**src/rtl/riscv_arb_pkg.sv**
```systemverilog
// Shared encodings for the multi-channel memory arbiter.
// Included by both the top-level FSM and the channel picker.
package riscv_arb_pkg;

    typedef enum logic [1:0] {
        ARB_IDLE = 2'd0,
        ARB_BUSY = 2'd1,
        ARB_DONE = 2'd2
    } arb_state_e;

    localparam int PRIO_RR    = 0;
    localparam int PRIO_FIXED = 1;

endpackage

```
**src/rtl/riscv_rr_picker.sv**
```systemverilog
// Combinational winner select: rotate the request vector by the pointer,
// priority-encode the lowest set bit, then rotate the index back.
module riscv_rr_picker
    import riscv_arb_pkg::*;
#(
    parameter  int NCH = 2,
    localparam int CW  = $clog2(NCH)
) (
    input  logic [NCH-1:0] i_req,
    input  logic [CW-1:0]  i_ptr,
    input  logic           i_mode,
    output logic [NCH-1:0] o_gnt,
    output logic [CW-1:0]  o_idx
);

    logic [CW-1:0]  w_base;
    logic [NCH-1:0] w_rot;
    logic [CW-1:0]  w_off;
    logic           w_found;
    logic [CW:0]    w_sum;

    // Fixed priority is round-robin with the pointer pinned to channel 0.
    assign w_base = (i_mode == 1'(PRIO_FIXED)) ? '0 : i_ptr;
    assign w_rot  = NCH'({i_req, i_req} >> w_base);

    always_comb begin
        w_found = 1'b0;
        w_off   = '0;
        for (int i = 0; i < NCH; i++) begin
            if (!w_found && w_rot[i]) begin
                w_found = 1'b1;
                w_off   = CW'(i);
            end
        end
    end

    assign w_sum = {1'b0, w_off} + {1'b0, w_base};
    assign o_idx = (w_sum >= (CW+1)'(NCH)) ? CW'(w_sum - (CW+1)'(NCH)) : CW'(w_sum);

    always_comb begin
        o_gnt = '0;
        for (int c = 0; c < NCH; c++) begin
            o_gnt[c] = w_found && (o_idx == CW'(c));
        end
    end

endmodule

```
**src/rtl/riscv_mem_arbiter.sv**
```systemverilog
// Merges N cache block-request channels onto one memory port.
// IDLE -> BUSY (latched request on memory) -> DONE (one quiet cycle) -> IDLE.
module riscv_mem_arbiter
    import riscv_arb_pkg::*;
#(
    parameter int NCH        = 2,
    parameter int DATA_WIDTH = 128,
    parameter int S_ADDR     = 10,
    parameter int PRIO_MODE  = 0
) (
    input  logic                      i_riscv_arb_clk,
    input  logic                      i_riscv_arb_rst,
    input  logic [NCH-1:0]            i_riscv_arb_rden,
    input  logic [NCH-1:0]            i_riscv_arb_wren,
    input  logic [NCH*S_ADDR-1:0]     i_riscv_arb_addr,
    input  logic [NCH*DATA_WIDTH-1:0] i_riscv_arb_wdata,
    output logic [NCH-1:0]            o_riscv_arb_ready,
    output logic [DATA_WIDTH-1:0]     o_riscv_arb_rdata,
    output logic [NCH-1:0]            o_riscv_arb_gnt,
    output logic                      o_riscv_arb_mem_rden,
    output logic                      o_riscv_arb_mem_wren,
    output logic [S_ADDR-1:0]         o_riscv_arb_mem_addr,
    output logic [DATA_WIDTH-1:0]     o_riscv_arb_mem_wdata,
    input  logic                      i_riscv_arb_mem_ready,
    input  logic [DATA_WIDTH-1:0]     i_riscv_arb_mem_data_out
);

    localparam int CW = $clog2(NCH);

    arb_state_e            r_state, w_next;
    logic [CW-1:0]         r_ptr, r_gidx, w_pick_idx;
    logic [NCH-1:0]        r_gnt, w_req, w_pick_gnt;
    logic                  r_wr;
    logic [S_ADDR-1:0]     r_addr, w_sel_addr;
    logic [DATA_WIDTH-1:0] r_wdata, w_sel_wdata;
    logic                  w_busy, w_start, w_done;

    assign w_req = i_riscv_arb_rden | i_riscv_arb_wren;

    riscv_rr_picker #(.NCH(NCH)) u_picker (
        .i_req  (w_req),
        .i_ptr  (r_ptr),
        .i_mode (1'(PRIO_MODE)),
        .o_gnt  (w_pick_gnt),
        .o_idx  (w_pick_idx)
    );

    always_comb begin
        w_sel_addr  = '0;
        w_sel_wdata = '0;
        for (int c = 0; c < NCH; c++) begin
            if (w_pick_gnt[c]) begin
                w_sel_addr  = i_riscv_arb_addr[c*S_ADDR +: S_ADDR];
                w_sel_wdata = i_riscv_arb_wdata[c*DATA_WIDTH +: DATA_WIDTH];
            end
        end
    end

    assign w_busy  = (r_state == ARB_BUSY);
    assign w_start = (r_state == ARB_IDLE) && (|w_req);
    assign w_done  = w_busy && i_riscv_arb_mem_ready;

    always_comb begin
        w_next = r_state;
        case (r_state)
            ARB_IDLE: if (|w_req) w_next = ARB_BUSY;
            ARB_BUSY: if (i_riscv_arb_mem_ready) w_next = ARB_DONE;
            ARB_DONE: w_next = ARB_IDLE;
            default:  w_next = ARB_IDLE;
        endcase
    end

    always_ff @(posedge i_riscv_arb_clk or negedge i_riscv_arb_rst) begin
        if (!i_riscv_arb_rst) begin
            r_state <= ARB_IDLE;
            r_ptr   <= '0;
            r_gidx  <= '0;
            r_gnt   <= '0;
            r_wr    <= 1'b0;
            r_addr  <= '0;
            r_wdata <= '0;
        end else begin
            r_state <= w_next;
            if (w_start) begin
                r_gnt   <= w_pick_gnt;
                r_gidx  <= w_pick_idx;
                // A channel raising both rden and wren is served as a write.
                r_wr    <= |(i_riscv_arb_wren & w_pick_gnt);
                r_addr  <= w_sel_addr;
                r_wdata <= w_sel_wdata;
            end
            if (w_done) begin
                r_ptr <= (r_gidx == CW'(NCH-1)) ? '0 : r_gidx + CW'(1);
            end
            if (r_state == ARB_DONE) begin
                r_gnt <= '0;
            end
        end
    end

    // Memory side sees only latched values, and only while BUSY.
    assign o_riscv_arb_mem_rden  = w_busy & ~r_wr;
    assign o_riscv_arb_mem_wren  = w_busy &  r_wr;
    assign o_riscv_arb_mem_addr  = w_busy ? r_addr  : '0;
    assign o_riscv_arb_mem_wdata = w_busy ? r_wdata : '0;

    assign o_riscv_arb_gnt   = r_gnt;
    assign o_riscv_arb_ready = w_done ? r_gnt : '0;
    assign o_riscv_arb_rdata = w_done ? i_riscv_arb_mem_data_out : '0;

endmodule

```
**config.mk**
```make
export PLATFORM = ihp-sg13g2
export DESIGN_NAME = riscv_mem_arbiter
export DESIGN_NICKNAME = d
export VERILOG_FILES = /design/src/rtl/riscv_arb_pkg.sv /design/src/rtl/riscv_rr_picker.sv /design/src/rtl/riscv_mem_arbiter.sv
export SDC_FILE = /design/constraint.sdc
export NUM_CORES = 1
export LEC_CHECK = 0
export ABC_CLOCK_PERIOD_IN_PS = 1200
export BUFFER_PORTS_ARGS = -buffer_cell sg13g2_buf_4
export CORE_AREA = 18 18 214 217
export CTS_CLUSTER_SIZE = 6
export DETAILED_ROUTE_END_ITERATION = 8
export DIE_AREA = 0 0 232 235
export PLACE_DENSITY_LB_ADDON = 0.08
export RECOVER_POWER = 100
export SETUP_SLACK_MARGIN = 0.4
export SLEW_MARGIN = 20
export SYNTH_ARGS = -nofsm -noshare
export SYNTH_HDL_FRONTEND = slang
export SYNTH_SLANG_ARGS = --single-unit
```
**constraint.sdc**
```tcl
create_clock -name i_riscv_arb_clk -period 1.2 [get_ports i_riscv_arb_clk]
set_input_delay 0.06 -clock i_riscv_arb_clk [delete_from_list [all_inputs] [get_ports i_riscv_arb_clk]]
set_output_delay 0.06 -clock i_riscv_arb_clk [all_outputs]
set_load 0.005 [all_outputs]
```
**ihp-sg13g2_excerpts/config.mk**
```make
# Excerpt of ihp-sg13g2/config.mk
# The design's config.mk overrides what is set with ?=.
export DONT_USE_CELLS += \
sg13g2_lgcp_1 \
sg13g2_sighold \
sg13g2_slgcp_1 \
sg13g2_dfrbp_2
export MIN_ROUTING_LAYER    ?= Metal2
export MAX_ROUTING_LAYER    ?= Metal5
```
**ihp-sg13g2_excerpts/tech.lef**
```lef
# Excerpt of ihp-sg13g2/lef/sg13g2_tech.lef
LAYER Metal2
  TYPE ROUTING ;
  DIRECTION VERTICAL ;
  PITCH 0.48 ;
  WIDTH 0.20 ;
END Metal2
LAYER Metal3
  TYPE ROUTING ;
  DIRECTION HORIZONTAL ;
  PITCH 0.42 ;
  WIDTH 0.20 ;
END Metal3
LAYER Metal4
  TYPE ROUTING ;
  DIRECTION VERTICAL ;
  PITCH 0.48 ;
  WIDTH 0.20 ;
END Metal4
LAYER Metal5
  TYPE ROUTING ;
  DIRECTION HORIZONTAL ;
  PITCH 0.42 ;
  WIDTH 0.20 ;
END Metal5
# Excerpt of ihp-sg13g2/lef/sg13g2_stdcell.lef
SITE CoreSite
  CLASS CORE ;
  SIZE 0.48 BY 3.78 ;
END CoreSite
```
**ihp-sg13g2_excerpts/setRC.tcl**
```tcl
# Excerpt of ihp-sg13g2/setRC.tcl
# Resistance in kohm and capacitance in pF, per um of wire. Final timing uses extracted values instead.
set_layer_rc -layer Metal2 -resistance 2.53519E-03 -capacitance 1.69121E-04
set_layer_rc -layer Metal3 -resistance 1.54329E-03 -capacitance 1.82832E-04
set_layer_rc -layer Metal4 -resistance 6.31424E-04 -capacitance 1.66454E-04
set_layer_rc -layer Metal5 -resistance 6.84051E-04 -capacitance 8.57431E-05
set_wire_rc -signal -resistance 2.07259E-03 -capacitance 1.73072E-04
set_wire_rc -clock -resistance 2.48603E-03 -capacitance 1.44812E-04
```
**ihp-sg13g2_excerpts/cells.lib**
```liberty
/* Parts of the Liberty data used for synthesis and timing (excerpt, values as in the source).
   Cells: for some kinds of gate, the type with the most total area after synthesis of run 1. It
   also covers part of the worst setup path after layout of run 1. Delay tables are given for some
   arcs of that path, cut to the rows and columns near its slews and loads. Further tables are
   examples, with their first few index points only. Other cells, attributes and tables are omitted.
   */
/* ihp-sg13g2/lib/sg13g2_stdcell_typ_1p20V_25C.lib */
library (sg13g2_stdcell_typ_1p20V_25C) {
  delay_model : table_lookup;
  capacitive_load_unit (1,pf);
  leakage_power_unit : "1pW";
  time_unit : "1ns";
  voltage_unit : "1V";
  input_threshold_pct_fall : 50;
  input_threshold_pct_rise : 50;
  nom_temperature : 25;
  nom_voltage : 1.2;
  output_threshold_pct_fall : 50;
  output_threshold_pct_rise : 50;
  slew_lower_threshold_pct_fall : 20;
  slew_lower_threshold_pct_rise : 20;
  slew_upper_threshold_pct_fall : 80;
  slew_upper_threshold_pct_rise : 80;
  operating_conditions (sg13g2_stdcell_typ_1p20V_25C) {
    process : 1;
    temperature : 25;
    voltage : 1.2;
  }
  power_lut_template (POWER_7x7ds1) {
    variable_1 : input_transition_time;
    variable_2 : total_output_net_capacitance;
  }
  lu_table_template (TIMING_DELAY_7x7ds1) {
    variable_1 : input_net_transition;
    variable_2 : total_output_net_capacitance;
  }
  power_lut_template (passive_POWER_7x1ds1) {
    variable_1 : input_transition_time;
  }
  cell (sg13g2_a22oi_1) {
    area : 10.8486;
    cell_leakage_power : 138.865;
    pin (Y) {
      direction : "output";
      function : "!((A1*A2)+(B1*B2))";
    }
    pin (A1) {
      direction : "input";
      capacitance : 0.00310361;
    }
    pin (A2) {
      direction : "input";
      capacitance : 0.00309569;
    }
    pin (B1) {
      direction : "input";
      capacitance : 0.00303787;
    }
    pin (B2) {
      direction : "input";
      capacitance : 0.00301539;
    }
  }
  cell (sg13g2_and2_1) {
    area : 9.072;
    cell_leakage_power : 137.61;
    pin (X) {
      direction : "output";
      function : "(A*B)";
      timing () {
        related_pin : "A";
        timing_sense : positive_unate;
        timing_type : combinational;
        cell_rise (TIMING_DELAY_7x7ds1) {
          index_1 ("0.0186, 0.0966");
          index_2 ("0.001, 0.0234, 0.039");
          values ( \
            "0.0662975, 0.135082, 0.178785", \
            "0.0984872, 0.168245, 0.211872" \
          );
        }
      }
      internal_power () {
        related_pin : "B";
        rise_power (POWER_7x7ds1) {
          index_1 ("0.0186, 0.0966, 0.174");
          index_2 ("0.001, 0.0234, 0.039");
          values ( \
            "0.00794628, 0.00835555, 0.00835794", \
            "0.00769558, 0.00806195, 0.00815991", \
            "0.00764991, 0.00795531, 0.00799066" \
          );
        }
      }
    }
    pin (A) {
      direction : "input";
      capacitance : 0.00254256;
    }
    pin (B) {
      direction : "input";
      capacitance : 0.00253612;
    }
  }
  cell (sg13g2_buf_16) {
    area : 45.36;
    pin (X) {
      direction : "output";
      function : "A";
      timing () {
        related_pin : "A";
        timing_sense : positive_unate;
        timing_type : combinational;
        cell_rise (TIMING_DELAY_7x7ds1) {
          index_1 ("0.0186, 0.0966, 0.174");
          index_2 ("0.001, 0.3744");
          values ( \
            "0.0559696, 0.129942", \
            "0.09361, 0.168776", \
            "0.118026, 0.195208" \
          );
        }
      }
    }
    pin (A) {
      direction : "input";
      capacitance : 0.0170499;
    }
  }
  cell (sg13g2_buf_4) {
    area : 14.5152;
    pin (X) {
      direction : "output";
      function : "A";
      timing () {
        related_pin : "A";
        timing_sense : positive_unate;
        timing_type : combinational;
        cell_rise (TIMING_DELAY_7x7ds1) {
          index_1 ("0.0186, 0.0966");
          index_2 ("0.001, 0.0936, 0.156");
          values ( \
            "0.0708627, 0.146472, 0.190494", \
            "0.112562, 0.189354, 0.233147" \
          );
        }
      }
    }
    pin (A) {
      direction : "input";
      capacitance : 0.00370215;
    }
  }
  cell (sg13g2_buf_8) {
    area : 23.5872;
    cell_leakage_power : 692.69;
    pin (X) {
      direction : "output";
      function : "A";
    }
    pin (A) {
      direction : "input";
      capacitance : 0.00856578;
    }
  }
  cell (sg13g2_dfrbpq_1) {
    area : 48.9888;
    cell_leakage_power : 510.516;
    pin (Q) {
      direction : "output";
      function : "IQ";
    }
    pin (CLK) {
      direction : "input";
      capacitance : 0.00276968;
      internal_power () {
        rise_power (passive_POWER_7x1ds1) {
          index_1 ("0.0186, 0.0966");
          values ( \
            "0.0110468, 0.0106605" \
          );
        }
      }
    }
    pin (D) {
      direction : "input";
      capacitance : 0.00141962;
    }
    pin (RESET_B) {
      direction : "input";
      capacitance : 0.00508666;
    }
    ff (IQ,IQN) {
      clear : "RESET_B'";
      clocked_on : "CLK";
      next_state : "D";
    }
  }
  cell (sg13g2_dfrbpq_2) {
    area : 50.8032;
    pin (Q) {
      direction : "output";
      function : "IQ";
      timing () {
        related_pin : "CLK";
        timing_sense : non_unate;
        timing_type : rising_edge;
        cell_rise (TIMING_DELAY_7x7ds1) {
          index_1 ("0.0186, 0.0966, 0.174");
          index_2 ("0.001, 0.0468, 0.078");
          values ( \
            "0.167479, 0.239245, 0.282804", \
            "0.205028, 0.276785, 0.320311", \
            "0.230715, 0.302456, 0.345941" \
          );
        }
      }
    }
    pin (CLK) {
      direction : "input";
      capacitance : 0.00277906;
    }
    pin (D) {
      direction : "input";
      capacitance : 0.00142328;
    }
    pin (RESET_B) {
      direction : "input";
      capacitance : 0.00513072;
    }
    ff (IQ,IQN) {
      clear : "RESET_B'";
      clocked_on : "CLK";
      next_state : "D";
    }
  }
  cell (sg13g2_nand2_1) {
    area : 7.2576;
    cell_leakage_power : 81.2456;
    pin (Y) {
      direction : "output";
      function : "!(A*B)";
    }
    pin (A) {
      direction : "input";
      capacitance : 0.00288593;
    }
    pin (B) {
      direction : "input";
      capacitance : 0.00297812;
    }
  }
  cell (sg13g2_nor2b_2) {
    area : 12.7008;
    pin (Y) {
      direction : "output";
      function : "!(A+!B_N)";
      timing () {
        related_pin : "B_N";
        timing_sense : positive_unate;
        timing_type : combinational;
        cell_rise (TIMING_DELAY_7x7ds1) {
          index_1 ("0.0186, 0.0966, 0.174");
          index_2 ("0.001, 0.0468, 0.078");
          values ( \
            "0.0785573, 0.213982, 0.30378", \
            "0.116584, 0.252127, 0.34221", \
            "0.14183, 0.278166, 0.368214" \
          );
        }
      }
    }
    pin (A) {
      direction : "input";
      capacitance : 0.00567165;
    }
    pin (B_N) {
      direction : "input";
      capacitance : 0.00268047;
    }
  }
}
```
**Cells and area after synthesis of run 1, for the excerpt's cell types**

Cells by type:

| library cell | count | area (µm²) |
|---|---|---|
| dfrbpq_1 | 145 | 7103.4 |
| and2_1 | 270 | 2449.4 |
| nand2_1 | 277 | 2010.4 |
| a22oi_1 | 138 | 1497.1 |
| buf_8 | 29 | 684.0 |
| buf_4 | 5 | 72.6 |
| buf_16 | 1 | 45.4 |
| other types (14) | 70 | 647.7 |
| total | 935 | 14510.0 |

**Cell delays on the worst setup path of the routed design of run 1**

Extracted parasitics: loads include the wires, and delays are computed at the effective capacitance, not at the whole load.

- Path type: reg-to-output
- Clock arrival at the launching flip-flop: 0.3680 ns

Arc by arc:

| library cell | pins | edge in and out | input wire delay (ns) | slew at the input (ns) | load capacitance (pF) | arc delay (ns) | arrival at the output (ns) |
|---|---|---|---|---|---|---|---|
| dfrbpq_2 | CLK to Q | rise to rise | 0.0000 | 0.0254 | 0.0080 | 0.1817 | 0.5497 |
| nor2b_2 | B_N to Y | rise to rise | 0.0001 | 0.0313 | 0.0181 | 0.1353 | 0.6850 |
| and2_2 | A to X | rise to rise | 0.0002 | 0.0962 | 0.0258 | 0.1605 | 0.8457 |
| buf_8 | A to X | rise to rise | 0.0005 | 0.0691 | 0.0573 | 0.1021 | 0.9482 |
| buf_16 | A to X | rise to rise | 0.0012 | 0.0420 | 0.0969 | 0.0859 | 1.0353 |
| buf_16 | A to X | rise to rise | 0.0011 | 0.0373 | 0.0456 | 0.0736 | 1.1101 |
| and2_1 | A to X | rise to rise | 0.0012 | 0.0256 | 0.0158 | 0.1144 | 1.2257 |
| buf_4 | A to X | rise to rise | 0.0004 | 0.0744 | 0.0091 | 0.1074 | 1.3334 |

- Arrival time: 1.3335 ns
- Required time: 1.1400 ns
- Setup slack: -0.1935 ns

==> impl_metrics.toml, run 1 <==
[setup_path]
r2r-start = "r_state[0]"
cp-start-kind = "register"
end_kind = "output pin"
ff2ff_path_depth = 11
cp_max_fo = 8
required_ns = 1.14
path_class = "register to output pin"
r2r-end = "r_wdata[47]"
critPathArrivalTime_ns = 1.33
ff2ff_setup_slack_ns = -0.15

[place]
portBuffers = 682
gp_congestion = 0.750
hpwlAfterDp_mm = 55.7

[yosys]
synth-seq-cells = 145
synth_comb_area_leader = "simple AND/OR/NAND/NOR gates"
synth.yosys.seq_area_share = 0.490
syn_area_um2 = 14500
syn_nets = 1346
yosys_warnings = 1
synth-xor-area-share = 0
synthMuxAreaShare = 0
ys_types = 21
synth-simple-area-share = 0.316
synth_compound_area_frac = 0.111
synthCells = 935
syn_avg_cell_area_um2 = 15.5

[power]
finalPower_w = 0.0372
p_sw_frac = 0.301
powerDensity_nw_per_um2 = 1030
vdd_drop_max_mv = 25.7
p_seq_frac = 0.297
power_leakage_nw = 822
power_frac_comb = 0.540
clkPwrFrac = 0.163
switchingPower_w = 0.0112
p_int_w = 0.0260

[global_routing]
grt_overflow_total = 0
first_global_vias = 12770
grt_max_degree = 17
antenna_found_initial = 0
grtUsageTotal = 0.196
grt_pass1_wl_mm = 117

[cells_and_area]
drive_gt1_frac = 0.480
layout_common_cells = "buf_4, dlygate4sd3_1, buf_8, nand2_1, and2_1"
nets = 2487
n_antenna_cell = 0
final_common_cell = "buf_4"
post-route-util = 0.938
syn_to_final_growth_pct = 148

[detailed_routing]
wl_per_cell_um = 47.0
drc = 0
wirelength_mm = 98.3
dr.first_iter.drc_count = 1871
antenna_left = 0
num_vias = 13822
first_pass_iters = 7
viasPerCell = 6.62

[floorplanning]
die_h_um = 235
rows = 52
num_io_pins = 683
tap_cells = 0
die_w_um = 232
initial_utilization = 0.378
core_um2 = 38400
die_area_um2 = 54500

[timing]
fin_crit_sh = 1.16
fin_ws_ns = -0.194
rsz0062_at_grt = "true"
setup_tns_ns = -35.96
hold_viol_final = 0
fanout_violations = 1
skew_ns = 0.0125
worst_pin_slew_ns = 0.300
max_freq_mhz = 718
min_period_ns = 1.39
final-setup-viol-count = 354
maxSlewHeadroom = 0.880
finalMaxSlewViolations = 0

[hold_path]
hold_path_class = "input pin to register"
hold_end = "r_wr"
min_path_cells = 4
min_from = "i_riscv_arb_wren[1]"

[clock_tree]
cts-root-buf = "buf_8"
clk_latency_ns = 0.38
cts_made_buffers = 49
tritoncts = "done"
clk_pin_slew_ns = 0.03
clock-sinks = 145
cts_max_level = 5
cts_buffer_depth = 3

[flow_run]
maxCapViolations = 0

[status]
violations = "max-fanout violations, negative setup slack"
status = "complete, but fails checks"
-- synthesized netlist by cell type --
library cell | n | area share
a21o_1 | 5 | 0.0044
a21oi_1 | 2 | 0.0013
a221oi_1 | 1 | 0.0010
a22oi_1 | 138 | 0.10
and2_1 | 270 | 0.17
and3_1 | 1 | 0.00088
buf_1 | 4 | 0.0020
buf_16 | 1 | 0.0031
buf_2 | 40 | 0.025
buf_4 | 5 | 0.0050
buf_8 | 29 | 0.047
dfrbpq_1 | 145 | 0.49
inv_1 | 4 | 0.0015
nand2_1 | 277 | 0.14
nand2b_1 | 2 | 0.0013
nor2_1 | 3 | 0.0015
nor2b_1 | 1 | 0.00063
nor3_1 | 2 | 0.0013
nor4_2 | 1 | 0.0015
o21ai_1 | 2 | 0.0013
or2_1 | 2 | 0.0013
-- worst max-delay path by stage --
stage | startpoint | to | cells past startpoint
floorplan | r_state[0] | r_addr[1] | 7
CTS | r_state[0] | o_riscv_arb_rdata[105] | 7
finish | r_state[0] | o_riscv_arb_rdata[37] | 7
global placement | r_state[0] | r_wdata[103] | 7
global route | r_state[0] | o_riscv_arb_rdata[37] | 7
detailed placement | r_state[0] | r_wdata[3] | 9
-- logic make-up after synthesis --
| kind of cell | Yosys count |
|---|---|
| AO/OA/AOI/OAI | 148 |
| AND/OR/NAND/NOR | 559 |
| buffers and inverters | 83 |
| flip-flops | 145 |
-- final cells by class --
class	instances	area, um^2
Timing Repair Buffer	1169	20800
Clock buffer	49	1500
Fill cell	663	2380
Inverter	4	21.8
Clock inverter	15	81.6
Sequential cell	145	7110
Multi-Input combinational cell	707	6480
-- stage by stage --
stage	instance area, um^2	worst slack (ns)	cells	hold WS, ns
3_3_place_gp	24900	0.0347	1709	0.217
5_1_grt	36000	-0.266	2089	0.0366
3_5_place_dp	24900	-0.105	1712	0.219
4_1_cts	33500	-0.176	2071	0.0127
6_report	36000	-0.194	2089	0.0465
2_1_floorplan	14700	0.314	935	0.141
-- routing by layer --
layer,wire (um),global-route usage,vias up
Metal5,370,0,-
Metal4,12400,0.0183,43
Metal3,39200,0.295,1385
Metal2,46300,0.499,6890
Metal1,-,-,5504
-- power groups by stage --
stage / logic, W / clock network, W / registers [W]
after detailed placement: 0.0109 / 0 / 0.0107
final: 0.0201 / 0.00606 / 0.0111
after CTS: 0.0150 / 0.00577 / 0.0107
after global placement: 0.0107 / 0 / 0.0107
after global routing: 0.0207 / 0.00626 / 0.0112
after floorplan: 0.00565 / 0 / 0.0104
-- state kept, by name (all words and copies together) (netlist names) --
signal / flops
r_wdata: 128
r_wr: 1
r_addr: 10
o_riscv_arb_gnt: 2
r_state: 2
r_gidx: 1
r_ptr: 1
-- critical path, cell delays in order (launching register included) --
cell and delay [ns]:
dfrbpq_2 0.18, nor2b_2 0.14, and2_2 0.16, buf_8 0.10, buf_16 0.09, buf_16 0.07
and2_1 0.11, buf_4 0.11
-- timing repair --
action,4_1_cts,5_1_grt
hold buffers,279,1
endpoints found under the setup margin,415,415
setup buffers,16,17
cloned,0,0
pin swaps,48,227
gates resized for setup,245,318
hold endpoints to repair,141,1
(Power assumes the default switching activity.)
==> run 2: changes to the inputs <==
--- a/config.mk
+++ b/config.mk
@@ -5,10 +5,10 @@
 export SDC_FILE = /design/constraint.sdc
 export NUM_CORES = 1
 export LEC_CHECK = 0
-export ABC_CLOCK_PERIOD_IN_PS = 1200
+export ABC_CLOCK_PERIOD_IN_PS = 1500
 export BUFFER_PORTS_ARGS = -buffer_cell sg13g2_buf_4
 export CORE_AREA = 18 18 214 217
-export CTS_CLUSTER_SIZE = 6
+export CTS_CLUSTER_SIZE = 4
 export DETAILED_ROUTE_END_ITERATION = 8
 export DIE_AREA = 0 0 232 235
 export PLACE_DENSITY_LB_ADDON = 0.08
==> constraint.sdc (replaced) <==
create_clock -name i_riscv_arb_clk -period 1.5 [get_ports i_riscv_arb_clk]
set_input_delay 0.075 -clock i_riscv_arb_clk [delete_from_list [all_inputs] [get_ports i_riscv_arb_clk]]
set_output_delay 0.075 -clock i_riscv_arb_clk [all_outputs]
set_load 0.005 [all_outputs]
==> impl_metrics.toml, run 2 (synthesis results as in run 1) <==
[setup_path]
required_ns = 1.75
crit_chain = "buf_4 > buf_8 > nor2_1 > and3_1 > buf_1 > buf_4 > buf_8 > nand2_1 > nand2_1"
end_kind = "register"
cp_max_fo = 7
worst_path_max_delay_cell = "buf_1"
r2r-start = "r_state[0]"
slowest_delay_ns = 0.22
path_class = "register to register"
crit_buf_inv = 5
critPathLaunch = "r_state[0]"
path_delay_family = "buffers and inverters"
critPathArrivalTime_ns = 1.71
cp-start-kind = "register"

[place]
place_area_um2 = 24400
portBuffers = 682
gp_congestion = 0.734
hpwlAfterDp_mm = 56.0
place_ws_ns = 0.122

[timing]
fin_ws_ns = 0.0444
fanout_violations = 1
hold_viol_final = 0
fin_crit_sh = 0.970
skew_ns = 0.0126
finalMaxSlewViolations = 0
worst_pin_slew_ns = 0.278
min_period_ns = 1.46
rsz0062_at_grt = "true"
max_freq_mhz = 687
final-setup-viol-count = 0
maxSlewHeadroom = 0.889

[power]
finalPower_w = 0.0272
powerDensity_nw_per_um2 = 798
vdd_drop_max_mv = 10.7
power_leakage_nw = 861

[cells_and_area]
final_common_cell = "buf_4"
n_antenna_cell = 0
syn_to_final_growth_pct = 134
drive_gt1_frac = 0.412
largest_reg_flops = 128
final_area_um2 = 34000
regMostFlops = "r_wdata"
reg_top3 = "r_wdata (128), r_addr (10)"
layout_common_cells = "buf_4, dlygate4sd3_1, nand2_1, and2_1, buf_8"
nets = 2473
post-route-util = 0.886

[floorplanning]
die_h_um = 235
num_io_pins = 683
initial_utilization = 0.378
tap_cells = 0
rows = 52
die_area_um2 = 54500
core_um2 = 38400
die_w_um = 232

[clock_tree]
cts-root-buf = "buf_8"
cts_max_level = 5
cts_made_buffers = 49
clk_latency_ns = 0.38
tritoncts = "done"
clock-sinks = 145
clk_pin_slew_ns = 0.03
cts_buffer_depth = 3

[detailed_routing]
first_pass_iters = 5
viasPerCell = 6.54
drc = 0
num_vias = 13576
wl_per_cell_um = 45.8
wirelength_mm = 94.9
antenna_left = 0
dr.first_iter.drc_count = 1515

[global_routing]
grt_pass1_wl_mm = 114
busiest_layer = "Metal2"
first_global_vias = 12594
grt_use_metal3 = 0.289
antenna_found_initial = 0
gr-usage-metal4 = 0.0239
metal2_usage = 0.483
grt_overflow_total = 0
grtUsageTotal = 0.193
grt_max_degree = 17

[status]
status = "complete, but fails checks"
violations = "max-fanout violations"

[hold_path]
hold_path_class = "input pin to register"
min_from = "i_riscv_arb_wren[1]"

[flow_run]
maxCapViolations = 0
-- run 2: routing by layer --
layer | wire length, um | vias up
Metal1 | - | 5470
Metal2 | 45200 | 6829
Metal3 | 38000 | 1246
Metal4 | 11400 | 31
Metal5 | 307 | -
-- run 2: final timing paths --
path	end	depth (start not counted)	slack [ns]
setup / recovery	r_wdata[63]	9	0.04
max in group asynchronous	r_wdata[52]	4	0.45
hold reg to reg	r_ptr	1	0.28
min in group asynchronous	r_wdata[72]	2	0.46
hold / removal	r_wr	4	0.05
setup reg to reg	r_wdata[63]	9	0.04
-- run 2: repair_timing --
action / in CTS / in global routing
hold buffers: 280 / 0
pin swaps: 76 / 128
hold endpoints to repair: 141 / 0
gates resized for setup: 224 / 206
gates cloned: 0 / 0
setup endpoints to repair: 374 / 413
setup buffers: 17 / 25
-- run 2: worst min-delay path: stages --
cell	delay, ns
buf_4	0.07
nor3_1	0.10
nor3_1	0.06
a21o_1	0.07
-- run 2: layout make-up --
class | count | area (um^2)
sequential | 145 | 7110
timing repair buffer | 1155 | 19000
multi-input combinational | 707 | 6280
clock buffer | 49 | 1500
fill | 891 | 4390
inverter | 4 | 21.8
clock inverter | 15 | 81.6
-- run 2: stage by stage --
stage                     TNS [ns]  hold WS, ns  std cells
final                            0       0.0474       2075
after global routing        -0.110       0.0435       2075
after CTS                        0       0.0251       2050
after detailed placement         0        0.235       1689
after global placement           0        0.232       1689
after floorplan                  0        0.156        935
-- run 2: power breakdown --
group | switching [W] | internal [W] | total, W
sequential | 0.000891 | 0.00789 | 0.00878
combinational | 0.00577 | 0.00780 | 0.0136
clock | 0.00161 | 0.00320 | 0.00481
total | 0.00827 | 0.0189 | 0.0272
==> run 3: changes to the inputs <==
--- a/config.mk
+++ b/config.mk
@@ -7,14 +7,15 @@
 export LEC_CHECK = 0
 export ABC_CLOCK_PERIOD_IN_PS = 1500
 export BUFFER_PORTS_ARGS = -buffer_cell sg13g2_buf_4
-export CORE_AREA = 18 18 214 217
+export CORE_AREA = 18 18 218 221
 export CTS_CLUSTER_SIZE = 4
 export DETAILED_ROUTE_END_ITERATION = 8
-export DIE_AREA = 0 0 232 235
+export DIE_AREA = 0 0 236 239
 export PLACE_DENSITY_LB_ADDON = 0.08
 export RECOVER_POWER = 100
 export SETUP_SLACK_MARGIN = 0.4
 export SLEW_MARGIN = 20
 export SYNTH_ARGS = -nofsm -noshare
 export SYNTH_HDL_FRONTEND = slang
+export SYNTH_HIERARCHICAL = 1
 export SYNTH_SLANG_ARGS = --single-unit
==> impl_metrics.toml, run 3 <==
[status]
status = "complete, but fails checks"
violations = "max-fanout violations"

[timing]
setup_tns_ns = 0
maxSlewHeadroom = 0.883
max_freq_mhz = 698
final-setup-viol-count = 0
skew_ns = 0.00773
worst_pin_slew_ns = 0.293
fin_crit_sh = 0.955
finalMaxSlewViolations = 0
rsz0062_at_grt = "true"
min_period_ns = 1.43
hold_viol_final = 0
fanout_violations = 1

[floorplanning]
num_io_pins = 683
rows = 53
die_area_um2 = 56400
core_um2 = 40000
die_w_um = 236
die_h_um = 239
initial_utilization = 0.418
tap_cells = 0

[cells_and_area]
regMostFlops = "r_wdata"
reg_top3 = "r_wdata (128), r_addr (10)"
drive_gt1_frac = 0.486
largest_reg_flops = 128
final_common_cell = "buf_4"
final_area_um2 = 38200
layout_common_cells = "buf_4, buf_8, and2_1, dlygate4sd3_1, inv_1"
fillers = 542
multi_input_area_um2 = 7880
n_antenna_cell = 0
syn_to_final_growth_pct = 128
seqCellArea_um2 = 7110
nets = 2564

[yosys]
synth_most_common_cell = "and2_1"
yosys.area.top_type = "dfrbpq_1"
synth-seq-cells = 145
synth.yosys.seq_area_share = 0.425
syn_avg_cell_area_um2 = 15.5
synthTopCellsByCount = "and2_1, dfrbpq_1, inv_1"
synth.top_cell.area_share = 0.425
syn_area_um2 = 16700
yosys_warnings = 4
synthCells = 1078
ys_types = 27
ys.flop_type = "dfrbpq_1"
synthTopCellsByArea = "dfrbpq_1, mux2_1, and2_1, o21ai_1, nand2_1"

[detailed_routing]
wirelength_mm = 98.5
first_pass_iters = 5
wl_metal3_mm = 39.2
drc = 0
wl_per_cell_um = 45.5
wl_metal2_mm = 47.6
top_layer_used = "Metal5"
dr.first_iter.drc_count = 1605
num_vias = 13930
antenna_left = 0
dr_wl_metal4_mm = 11.5
viasPerCell = 6.43

[power]
switchingPower_w = 0.00796
p_int_w = 0.0210
vdd_drop_max_mv = 18.5
clkPwrFrac = 0.166
p_seq_frac = 0.296
powerDensity_nw_per_um2 = 757
p_sw_frac = 0.275
power_leakage_nw = 846
power_frac_comb = 0.538

[clock_tree]
cts_made_buffers = 49
cts_max_level = 5
clock-sinks = 145
cts-root-buf = "buf_8"
clk_latency_ns = 0.37
cts_buffer_depth = 3
tritoncts = "done"
clk_pin_slew_ns = 0.03

[setup_path]
end_kind = "register"
cp_max_fo = 8
path_delay_family = "buffers and inverters"
slowest_delay_ns = 0.22
crit_chain = "nand2b_1 > a21oi_2 > nand2b_1 > buf_2 > buf_16 > buf_16 > buf_16 > o21ai_1 > mux2_1"
required_ns = 1.75
critPathArrivalTime_ns = 1.68
crit_top_cell = "buf_16"
path_class = "register to register"
cp-start-kind = "register"
crit_buf_inv = 4
worst_path_max_delay_cell = "o21ai_1"

[place]
portBuffers = 682
place_area_um2 = 26700
hpwlAfterDp_mm = 54.6
gp_congestion = 0.614

[global_routing]
grt_pass1_wl_mm = 108
antenna_found_initial = 0
grt_max_degree = 17
grtUsageTotal = 0.173
grt_overflow_total = 0
first_global_vias = 12314

[hold_path]
hold_path_class = "input pin to register"

[flow_run]
maxCapViolations = 0
## run 3: cell families (layout without fill, tap and decap cells)
| group | after synthesis | in the layout | synth area share |
|---|---|---|---|
| mux | 141 | 141 | 0.153 |
| buf+inv | 223 | 1310 | 0.126 |
| flops | 145 | 145 | 0.425 |
| simple gates | 423 | 423 | 0.216 |
| other cells | 1 | 2 | 0.000434 |
| compound gates | 145 | 145 | 0.0794 |
## run 3: layout make-up
cell class                 count  area share
tie                            2    0.000380
sequential                   145       0.186
clock inverter                15     0.00214
inverter                     144      0.0207
clock buffer                  49      0.0394
timing repair buffer        1102       0.545
multi-input combinational    709       0.206
## run 3: power by group through the flow
stage,Clock (W),Combinational [W],Sequential [W]
2_1_floorplan,0,0.00512,0.00814
3_3_place_gp,0,0.00856,0.00836
3_5_place_dp,0,0.00868,0.00837
4_1_cts,0.00464,0.0117,0.00835
5_1_grt,0.00495,0.0160,0.00867
6_report,0.00480,0.0156,0.00857
## run 3: worst register-to-register path: cells and delay by family, from the launching register on
family / cells / stage delay (ns)
buffers and inverters: 4 / 0.38
AO/OA/AOI/OAI: 2 / 0.34
AND/OR/NAND/NOR: 2 / 0.22
flip-flops: 1 / 0.19
multiplexers: 1 / 0.19
## run 3: routing by layer
layer	vias up	track usage
Metal4	30	0.0135
Metal1	5668	-
Metal2	7007	0.432
Metal3	1225	0.264
Metal5	-	0
## run 3: path summary, 6_finish.rpt
path | start | endpoint | slack [ns] | cells past startpoint
setup / recovery | r_ptr | r_wdata[17] | 0.07 | 9
hold / removal | i_riscv_arb_wdata[156] | r_wdata[28] | 0.02 | 4
setup reg to reg | r_ptr | r_wdata[17] | 0.07 | 9
hold reg to reg | r_wdata[23] | r_wdata[23] | 0.32 | 1
max in group asynchronous | i_riscv_arb_rst | r_wdata[64] | 0.59 | 4
min in group asynchronous | i_riscv_arb_rst | r_wdata[82] | 0.27 | 2
## run 3: what timing repair did
item,4_1_cts,5_1_grt
resized for setup,306,426
endpoints found under the hold margin,105,3
hold buffers,190,3
cloned,0,0
setup buffers,27,43
pin swaps,91,72
endpoints found under the setup margin,409,412
## run 3: through the flow
step	total power, W	util	worst slack, ns	hold slack [ns]	std cells
floorplan	0.0133	-	0.427	0.156	1079
global placement	0.0169	0.666	0.226	0.243	1839
detailed placement	0.0170	0.666	0.145	0.244	1839
CTS	0.0247	0.855	0.129	0.00127	2120
global route	0.0296	0.955	0.0149	0.000182	2166
finish	0.0289	0.955	0.0673	0.0165	2166
